<file path="src/rtl/seg_scan_encoder.sv">
// Key-press priority encoder with a DIGITS-deep hex history, scanned onto a
// common-anode 7-segment display. Define SEG_SCAN_DP_EN to add the dp_n output.
module seg_scan_encoder #(
    parameter int N_IN   = 8,
    parameter int DIGITS = 4,
    parameter int DIV    = 50000,
    localparam int IW    = $clog2(N_IN)
) (
    input  logic              clk,
    input  logic              rst,
    input  logic [N_IN-1:0]   in,
    input  logic              clr,
    output logic [IW-1:0]     code,
    output logic              code_valid,
    output logic [6:0]        seg_n,
    output logic [DIGITS-1:0] an_n
`ifdef SEG_SCAN_DP_EN
    ,
    output logic              dp_n
`endif
);

    localparam int SW = (DIGITS > 1) ? $clog2(DIGITS) : 1;
    localparam int CW = $clog2(DIV);

    logic [N_IN-1:0]            sync1;
    logic [N_IN-1:0]            sync2;
    logic [N_IN-1:0]            prev;
    logic                       press;
    logic [IW-1:0]              press_idx;

    logic [DIGITS-1:0]          slot_valid;
    logic [DIGITS-1:0][IW-1:0]  slot_val;

    logic [CW-1:0]              pre_cnt;
    logic [SW-1:0]              scan_idx;

    logic                       cur_valid;
    logic [IW-1:0]              cur_val;
    logic [6:0]                 seg_next;
    logic [DIGITS-1:0]          an_next;

    function automatic logic [6:0] hex_font(input logic [3:0] v);
        logic [6:0] f;
        case (v)
            4'h0:    f = 7'b0000001;
            4'h1:    f = 7'b1001111;
            4'h2:    f = 7'b0010010;
            4'h3:    f = 7'b0000110;
            4'h4:    f = 7'b1001100;
            4'h5:    f = 7'b0100100;
            4'h6:    f = 7'b0100000;
            4'h7:    f = 7'b0001111;
            4'h8:    f = 7'b0000000;
            4'h9:    f = 7'b0000100;
            4'hA:    f = 7'b0001000;
            4'hB:    f = 7'b1100000;
            4'hC:    f = 7'b0110001;
            4'hD:    f = 7'b1000010;
            4'hE:    f = 7'b0110000;
            default: f = 7'b0111000;
        endcase
        return f;
    endfunction

    // prev holds the previous synchronised sample so only a 0 -> nonzero step counts.
    always_ff @(posedge clk or posedge rst) begin
        if (rst) begin
            sync1 <= '0;
            sync2 <= '0;
            prev  <= '0;
        end else begin
            sync1 <= in;
            sync2 <= sync1;
            prev  <= sync2;
        end
    end

    assign press = (sync2 != '0) && (prev == '0);

    always_comb begin
        press_idx = '0;
        for (int i = 0; i < N_IN; i++) begin
            if (sync2[i]) press_idx = IW'(i);
        end
    end

    // code_valid is a one-cycle qualifier for code with no back-pressure:
    // a consumer must take code in the cycle code_valid is high.
    always_ff @(posedge clk or posedge rst) begin
        if (rst) begin
            code       <= '0;
            code_valid <= 1'b0;
        end else begin
            code_valid <= press && !clr;
            if (press && !clr) code <= press_idx;
        end
    end

    // Slot 0 sits in the low bits, so a left shift ages every entry by one.
    always_ff @(posedge clk or posedge rst) begin
        if (rst) begin
            slot_valid <= '0;
            slot_val   <= '0;
        end else if (clr) begin
            slot_valid <= '0;
        end else if (press) begin
            slot_valid <= (slot_valid << 1) | DIGITS'(1);
            slot_val   <= (slot_val << IW) | (DIGITS * IW)'(press_idx);
        end
    end

    always_ff @(posedge clk or posedge rst) begin
        if (rst) begin
            pre_cnt  <= '0;
            scan_idx <= '0;
        end else if (pre_cnt == CW'(DIV - 1)) begin
            pre_cnt  <= '0;
            scan_idx <= (scan_idx == SW'(DIGITS - 1)) ? '0 : scan_idx + SW'(1);
        end else begin
            pre_cnt  <= pre_cnt + CW'(1);
        end
    end

    always_comb begin
        cur_valid = 1'b0;
        cur_val   = '0;
        an_next   = '1;
        for (int i = 0; i < DIGITS; i++) begin
            if (scan_idx == SW'(i)) begin
                cur_valid = slot_valid[i];
                cur_val   = slot_val[i];
            end
            an_next[i] = (scan_idx != SW'(i));
        end
        seg_next = cur_valid ? hex_font(4'(cur_val)) : 7'h7F;
    end

    // Anode and segments are registered together so digits never ghost.
    always_ff @(posedge clk or posedge rst) begin
        if (rst) begin
            seg_n <= 7'h7F;
            an_n  <= '1;
        end else begin
            seg_n <= seg_next;
            an_n  <= an_next;
        end
    end

`ifdef SEG_SCAN_DP_EN
    always_ff @(posedge clk or posedge rst) begin
        if (rst) begin
            dp_n <= 1'b1;
        end else begin
            dp_n <= !((scan_idx == '0) && slot_valid[0]);
        end
    end
`endif

endmodule

</file>
<file path="config.mk">
export PLATFORM = ihp-sg13g2
export DESIGN_NAME = seg_scan_encoder
export DESIGN_NICKNAME = d
export VERILOG_FILES = /design/src/rtl/seg_scan_encoder.sv
export SDC_FILE = /design/constraint.sdc
export NUM_CORES = 1
export LEC_CHECK = 0
export ABC_AREA = 1
export ABC_CLOCK_PERIOD_IN_PS = 1600
export BUFFER_PORTS_ARGS = -buffer_cell sg13g2_buf_2
export CAP_MARGIN = 20
export CORE_AREA = 20 20 119 122
export CTS_BUF_LIST = sg13g2_buf_16
export DETAILED_ROUTE_END_ITERATION = 6
export DIE_AREA = 0 0 139 142
export PLACE_DENSITY = 0.82
export SYNTH_ARGS = -nofsm -noshare
export SYNTH_HDL_FRONTEND = slang
export SYNTH_SLANG_ARGS = --single-unit
</file>
<file path="constraint.sdc">
create_clock -name clk -period 1.6 [get_ports clk]
set_clock_uncertainty 0.1 [all_clocks]
set_input_delay 0.08 -clock clk [delete_from_list [all_inputs] [get_ports clk]]
set_output_delay 0.08 -clock clk [all_outputs]
set_load 0.02 [all_outputs]
</file>
Word level (Yosys, flattened, before mapping). Memories as Yosys holds them, arrays and structs flattened. Cells that the tools add are included.

Shift operators: 0. Add/sub/neg operators: 2. Magnitude comparators: 0. Multipliers: 0. Equal/unequal tests: 7. Mux-type cells: 20. Bitwise logic cells: 2. Div/mod/pow operators: 0. Reduce and logical (&&, ||, !) cells: 9.

Operators with widths (count): $mux W3 (10); $add A16 B1 Y16 const B (1); $eq A16 B16 Y1 const B (1); $mux W16 (1); $or A12 B3 Y12 (1); $logic_not A8 Y1 (1); $mux W4 (2); $reduce_bool A8 Y1 (1); $mux W7 (1); $mux W1 (5); $eq A2 B2 Y1 const B (2); $ne A2 B2 Y1 const B (2); $reduce_bool A2 Y1 (2); $add A2 B1 Y2 const B (1); $eq A2 B1 Y1 const B (1); $logic_and A1 B1 Y1 (2); $logic_not A2 Y1 (1); $mux W2 (1); $ne A2 B1 Y1 const B (1); $reduce_and A2 Y1 (1); $logic_not A1 Y1 (1); $not A1 Y1 (1).

Memories kept: 1. Word-level logic and storage cells: 55. Register bits: 73. Bits of input ports: 11. Bits in writable memories: 0. ROM bits: 56. Latch bits: 0.

Memory list: (name not given) (words 8, bits a word 7, read ports 1, clocked after Yosys merged registers in 0, write ports 0, line 45) `case (v)`.

Longest topological paths before layout. Gate-level depths: netlist of the first run.

Word-level depth: 8. Gate-level depth with buffers: 10. Gate-level depth less buffers: 9.

Worst setup path after synthesis of the first run. No wires, ideal clock.

Path type: reg2reg. Start: reg pre_cnt[0]. End: reg pre_cnt[15]. Cell stages (with the launch flop): 10. Arrival: 1.311 ns. Slack: 0.069 ns. Path through: dfrbpq_1 nand2_2 nor3_2 nand4_1 nor3_2 nand3_1 nor3_2 nand2_2 nand2_2 nor2b_2.

Cells in the longest elaborated chain, start to end: 2. Elaborated cells between the ends (all ways): 3. Those cells by class: add/sub: 1; eq/ne: 1; mux: 1.

RTL lines: from (decl) (line 35) `logic [CW-1:0] pre_cnt;`; from (signal assigned) (line 121) `pre_cnt <= pre_cnt + CW'(1);`; $add A16 B1 Y16 / $eq A16 B16 Y1 (equally long branches) (line 121, 117); $mux W16 (*) (line 117) `end else if (pre_cnt == CW'(DIV - 1)) begin`.

Every way passes the cells marked *; elsewhere a longest branch is shown, timed or not. A chain may end at the register's enable or synchronous reset.

Worst setup path after layout of the first run. Ends and elaborated chain as after synthesis.

==> results of run 1 <==
[synth_stat cells (3+ instances only)]
master    number  area [um^2]
a21oi_1       13          118
a22oi_1        6         65.1
xor2_1         3         43.5
nand3_1        3         27.2
xnor2_1        4         58.1
and2_1         4         36.3
nor4_1         6         65.3
nand4_1        3         32.7
mux2_1         3         54.4
nand2_2        3         32.7
nor3_2         3         49.0
inv_1         41          223
dfrbpq_1      70         3430
nor2b_1        9         81.6
buf_1          5         36.3
o21ai_1       17          154
nor2_1        15          109
nor3_1         8         72.6
nand2_1       19          138
[area by class of cell]
class / count / area, um^2
Clock inverter: 10 / 54.4
Fill cell: 454 / 3480
Clock buffer: 17 / 771
Multi-Input combinational cell: 122 / 1170
Sequential cell: 70 / 3430
Timing Repair Buffer: 55 / 535
Inverter: 41 / 225
[power by group through the flow]
stage,logic (mW),registers (mW),clock network [mW]
final,0.110,2.42,2.13
after global routing,0.122,2.42,2.22
after CTS,0.111,2.42,2.15
after detailed placement,0.0949,2.43,0
after global placement,0.0915,2.43,0
after floorplan,0.0634,2.43,0
[flip-flops by register name, summed over array words and instances, names as in the netlist]
| signal | count |
|---|---|
| code | 3 |
| scan_idx | 2 |
| slot_valid | 4 |
| sync1 | 8 |
| slot_val | 9 |
| an_n | 4 |
| prev | 8 |
| code_valid | 1 |
| seg_n | 7 |
| pre_cnt | 16 |
| sync2 | 8 |
[per-layer routing]
metal   part of all wire (%)  up-vias
Metal1                     -      981
Metal3                    42       22
Metal2                    57      722
Metal5                     0        -
Metal4                   1.4        0
[timing repair]
item / in CTS / in global routing
hold buffers: 10 / 0
setup buffers: 0 / 0
endpoints found under the hold margin: 10 / 0
[cells by family (layout without fill, tap and decap cells)]
kind of cell | Yosys count | after routing | synth area share, %
compound gates | 37 | 37 | 7.23
xor+xnor | 7 | 7 | 2.09
buf+inv | 46 | 123 | 5.34
flops | 70 | 70 | 70.5
mux | 3 | 3 | 1.12
simple gates | 75 | 75 | 13.7
[worst register-to-register path, delay by kind of cell, from the launching register on]
kind / cells / stage delay (ns)
DFF: 1 / 0.21
and+or+nand+nor: 9 / 0.95
[layout by cell type (no fill, tap or decap), drive strengths merged, types with 4 or more instances in the layout]
cell type / netlist / layout
a21oi: 13 / 13
a22oi: 6 / 6
and2: 4 / 4
buf: 5 / 62
dfrbpq: 70 / 70
dlygate4sd3: 0 / 10
inv: 41 / 51
nand2: 22 / 22
nor2: 15 / 15
nor2b: 10 / 10
nor3: 11 / 11
nor4: 6 / 6
o21ai: 17 / 17
xnor2: 4 / 4
[final timing paths]
check / startpoint / slack (ns) / to / depth (start not counted)
min in group asynchronous: rst / 0.37 / pre_cnt[9]$_DFF_PP0_ / 3
worst max-delay path: pre_cnt[0]$_DFF_PP0_ / 0.23 / pre_cnt[15]$_DFF_PP0_ / 9
worst min register to register: sync1[1]$_DFF_PP0_ / 0.09 / sync2[1]$_DFF_PP0_ / 0
worst min-delay path: sync1[1]$_DFF_PP0_ / 0.09 / sync2[1]$_DFF_PP0_ / 0
max in group asynchronous: rst / 0.53 / code[2]$_DFFE_PP0P_ / 5
worst max register to register: pre_cnt[0]$_DFF_PP0_ / 0.23 / pre_cnt[15]$_DFF_PP0_ / 9
==> results.toml, run 1 <==
[setup_path]
cp_slowest_cell = "dfrbpq_1"
cp_cell_sequence = "nand2_2 > nor3_2 > nand4_1 > nor3_2 > nand3_1 > nor3_2 > nand2_2 > nand2_2 > nor2b_2"
required_ns = 1.59
crit_type = "flip-flop to flip-flop"
path_buf_inv = 0
cp-start-kind = "flip-flop"
cp-end-kind = "flip-flop"
path_max_fanout = 4
crit_family = "simple AND/OR/NAND/NOR gates"
critical_path.max_stage_delay_ns = 0.21
arrival_ns = 1.36

[power_and_ir_drop]
power.internal_mw = 3.99
seqPwrFrac_pct = 51.9
p_leak_nw = 268
netSwitchingFraction_pct = 14.2
power_mw = 4.65
comb_power_share_pct = 2.4
powerDensity_nw_per_um2 = 752
clockPowerShare_pct = 45.7
peakVddDrop_v = 0.00479
p_switching_uw = 658

[run_status]
violations = "fanout limit"
outcome = "complete, but fails checks"

[place]
hpwl_um = 4320
routabilityCongestion = 0.487
io_buffers = 25
pre_cts_slack_ns = 0.228
placed_area_um2 = 5200
dp_cells = 278

[layout]
area_delta_synth_final_pct = 27.3
drive_above_1_share_pct = 15.9
nets = 318
antennaDiodeCount = 0
final_area_um2 = 6190
stdcell_count = 315
final_util_pct = 64.0

[run]
maxCapViolCount = 0

[synth]
synth_ff_type = "dfrbpq_1"
synth_area_per_cell_um2 = 20.4
synthesis.nets = 249
synth-seq-cells = 70
synth_area_um2 = 4860
ys_types = 22
ys_warn_count = 1
syn_inst = 238
synth.yosys.seq_area_share_pct = 70.5

[detailed_routing]
post-route-drc-count = 0
drtIter0Drc = 55
drt_wl_total_um = 6290
metal2_length_um = 3590
metal4WireLength_um = 85
metal3_length_um = 2610
vias = 1725
viasPerCell = 5.48
drtPass1Iterations = 4
wire_per_inst_um = 20.0
antenna_left = 0

[grt]
grt_pass1_wl_um = 10400
metal2_usage_pct = 13.1
first_global_vias = 1748
track_usage_pct = 4.82
grt_overflow = 0
grt_max_degree = 17
antenna_found_initial = 0
grt.metal4_usage_pct = 0
busiest_layer = "Metal2"
metal3_usage_pct = 7.01

[die]
taps = 0
die_h_um = 142
ios = 26
core_um2 = 9670
design.die.area_um2 = 19700
die_w_um = 139
start_util_pct = 50.3
std_cell_rows = 26

[timing]
finalSetupTns_ns = 0
report.final.slew_viol_count = 0
fin_crit_ns = 1.37
post-route-period-util_pct = 85.8
slew_headroom_pct = 85.0
drv_fanout = 1
tightest_slew_ns = 0.377
final-setup-viol-count = 0
hold_slack_ns = 0.0899
fin_ws_ns = 0.228
hold_viol_final = 0
rsz0062_at_grt = "false"
clock.fmax_mhz = 729

[clock_tree]
clkSinkCount = 70
cts-resized-gates = 0
worstSkewPairLatency_ns = 0.21
path_clk_slew_ns = 0.02
cts_made_buffers = 17
cts_max_level = 4
clockBufferDepth = 2
cts_tree = "built"
clockRootBuffer = "buf_16"

[hold_path]
min_path_type = "flip-flop to flip-flop"
No activity file was read; power rests on OpenSTA's default activity.
==> run 2, diff against run 1 <==
- CORE_AREA: 20 20 119 122 -> 20 20 127 130
- DIE_AREA: 0 0 139 142 -> 0 0 147 150
- PLACE_DENSITY: 0.82 -> 0.66
==> run 2 against run 1 <==
Effect of this change: the flow still finishes with violations (fanout limit); non-clock buffer count decreased by 4; sequential power about the same; sequential cell count unchanged; largest cell class unchanged; critical path depth unchanged; total power increased by 0.27%; clock-buffer cell count unchanged; routed wire length increased by 1.2%; critical endpoint unchanged; first-iteration DRC count increased by 16%; highest routed layer unchanged; worst setup slack got worse by 0.051 ns; utilization decreased by 9.4 points; register-to-register slack got worse by 0.05 ns.
==> results.toml, run 2 (synthesis results as in run 1) <==
[run_status]
outcome = "complete, but fails checks"
violations = "fanout limit"

[setup_path]
required_ns = 1.60
path_max_fanout = 4
crit_type = "flip-flop to flip-flop"
cp-start-kind = "flip-flop"
cp-end-kind = "flip-flop"
arrival_ns = 1.42

[detailed_routing]
metal2_length_um = 3600
wire_per_inst_um = 20.5
drtPass1Iterations = 4
viasPerCell = 5.37
top_layer_used = "Metal4"
post-route-drc-count = 0
vias = 1671
metal4WireLength_um = 12
drtIter0Drc = 64
drt_wl_total_um = 6360
metal3_length_um = 2750
antenna_left = 0

[grt]
grt_pass1_wl_um = 10700
grt_max_degree = 17
track_usage_pct = 4.49
antenna_found_initial = 0
first_global_vias = 1813
grt_overflow = 0

[power_and_ir_drop]
power_mw = 4.67
p_leak_nw = 365
peakVddDrop_v = 0.00704
powerDensity_nw_per_um2 = 757

[place]
routabilityCongestion = 0.494
pre_cts_slack_ns = 0.172
placed_area_um2 = 5170
io_buffers = 25
hpwl_um = 4500

[timing]
fin_crit_ns = 1.42
post-route-period-util_pct = 89.0
report.final.slew_viol_count = 0
drv_fanout = 1
final-setup-viol-count = 0
hold_viol_final = 0
fin_ws_ns = 0.177
finalSetupTns_ns = 0
tightest_slew_ns = 0.353
clock.fmax_mhz = 703
rsz0062_at_grt = "false"
slew_headroom_pct = 85.9

[clock_tree]
postCtsSetupBuffers = 0
cts_max_level = 4
cts_made_buffers = 17
cts_tree = "built"
path_clk_slew_ns = 0.02
clockBufferDepth = 2
postCtsHoldBufs = 9
clockRootBuffer = "buf_16"
clkSinkCount = 70
worstSkewPairLatency_ns = 0.21
cts-resized-gates = 0

[die]
core_um2 = 11300
die_w_um = 147
taps = 0
start_util_pct = 43.1
std_cell_rows = 28
die_h_um = 150
design.die.area_um2 = 22100
ios = 26

[layout]
drive_above_1_share_pct = 16.4
fill_cells = 600
nets = 314
final_util_pct = 54.6
largest_register = "pre_cnt"
final_area_um2 = 6160
multi_input_area_um2 = 1170
largest_register_ffs = 16
final_common_cell = "dfrbpq_1"
layout_common_cells = "70 x dfrbpq_1, 50 x inv_1, 26 x buf_2"
area_delta_synth_final_pct = 26.7
top_regs = "pre_cnt: 16 flops, slot_val: 9 flops"
regArea_um2 = 3430
antennaDiodeCount = 0

[run]
maxCapViolCount = 0

[hold_path]
min_path_type = "flip-flop to flip-flop"
[run 2: cell count changes in the layout (fill, tap and decap cells not counted)]
cell / change
buf_2: +1
buf_1: -5
[run 2: final timing paths]
kind	from	end	slack, ns	cells after the start
worst max-delay path	pre_cnt[0]$_DFF_PP0_	pre_cnt[15]$_DFF_PP0_	0.18	9
worst min-delay path	sync1[1]$_DFF_PP0_	sync2[1]$_DFF_PP0_	0.09	0
worst max register to register	pre_cnt[0]$_DFF_PP0_	pre_cnt[15]$_DFF_PP0_	0.18	9
worst min register to register	sync1[1]$_DFF_PP0_	sync2[1]$_DFF_PP0_	0.09	0
max in group asynchronous	rst	seg_n[4]$_DFF_PP1_	0.53	5
min in group asynchronous	rst	prev[6]$_DFF_PP0_	0.39	3
[run 2: area by class of cell]
type / instances / share of cell area (%)
sequential: 70 / 55.7
clock inverter: 10 / 0.883
inverter: 41 / 3.65
timing repair buffer: 51 / 8.24
clock buffer: 17 / 12.5
multi-input combinational: 122 / 19.1
[run 2: layer usage]
layer   track usage [%]  up-vias
Metal1                -      969
Metal2             11.5      700
Metal3             7.06        2
Metal4                0        0
Metal5                0        -
[run 2: per-stage QoR]
step | hold slack [ns] | instances
3_3_place_gp | 0.0711 | 274
6_report | 0.0885 | 311
4_1_cts | 0.0180 | 310
3_5_place_dp | 0.0710 | 274
2_1_floorplan | 0.0122 | 238
5_1_grt | 0.0696 | 311
[run 2: critical path, cell delays in order, from the launching register on]
cell	delay, ns
dfrbpq_1	0.21
nand2_2	0.09
nor3_2	0.09
nand4_1	0.15
nor3_2	0.16
nand3_1	0.14
nor3_2	0.15
nand2_2	0.09
nand2_2	0.04
nor2b_2	0.09
[run 2: where the power goes]
part	switching (mW)	internal, mW
Clock	0.595	1.55
Sequential	0.0198	2.40
Combinational	0.0570	0.0483
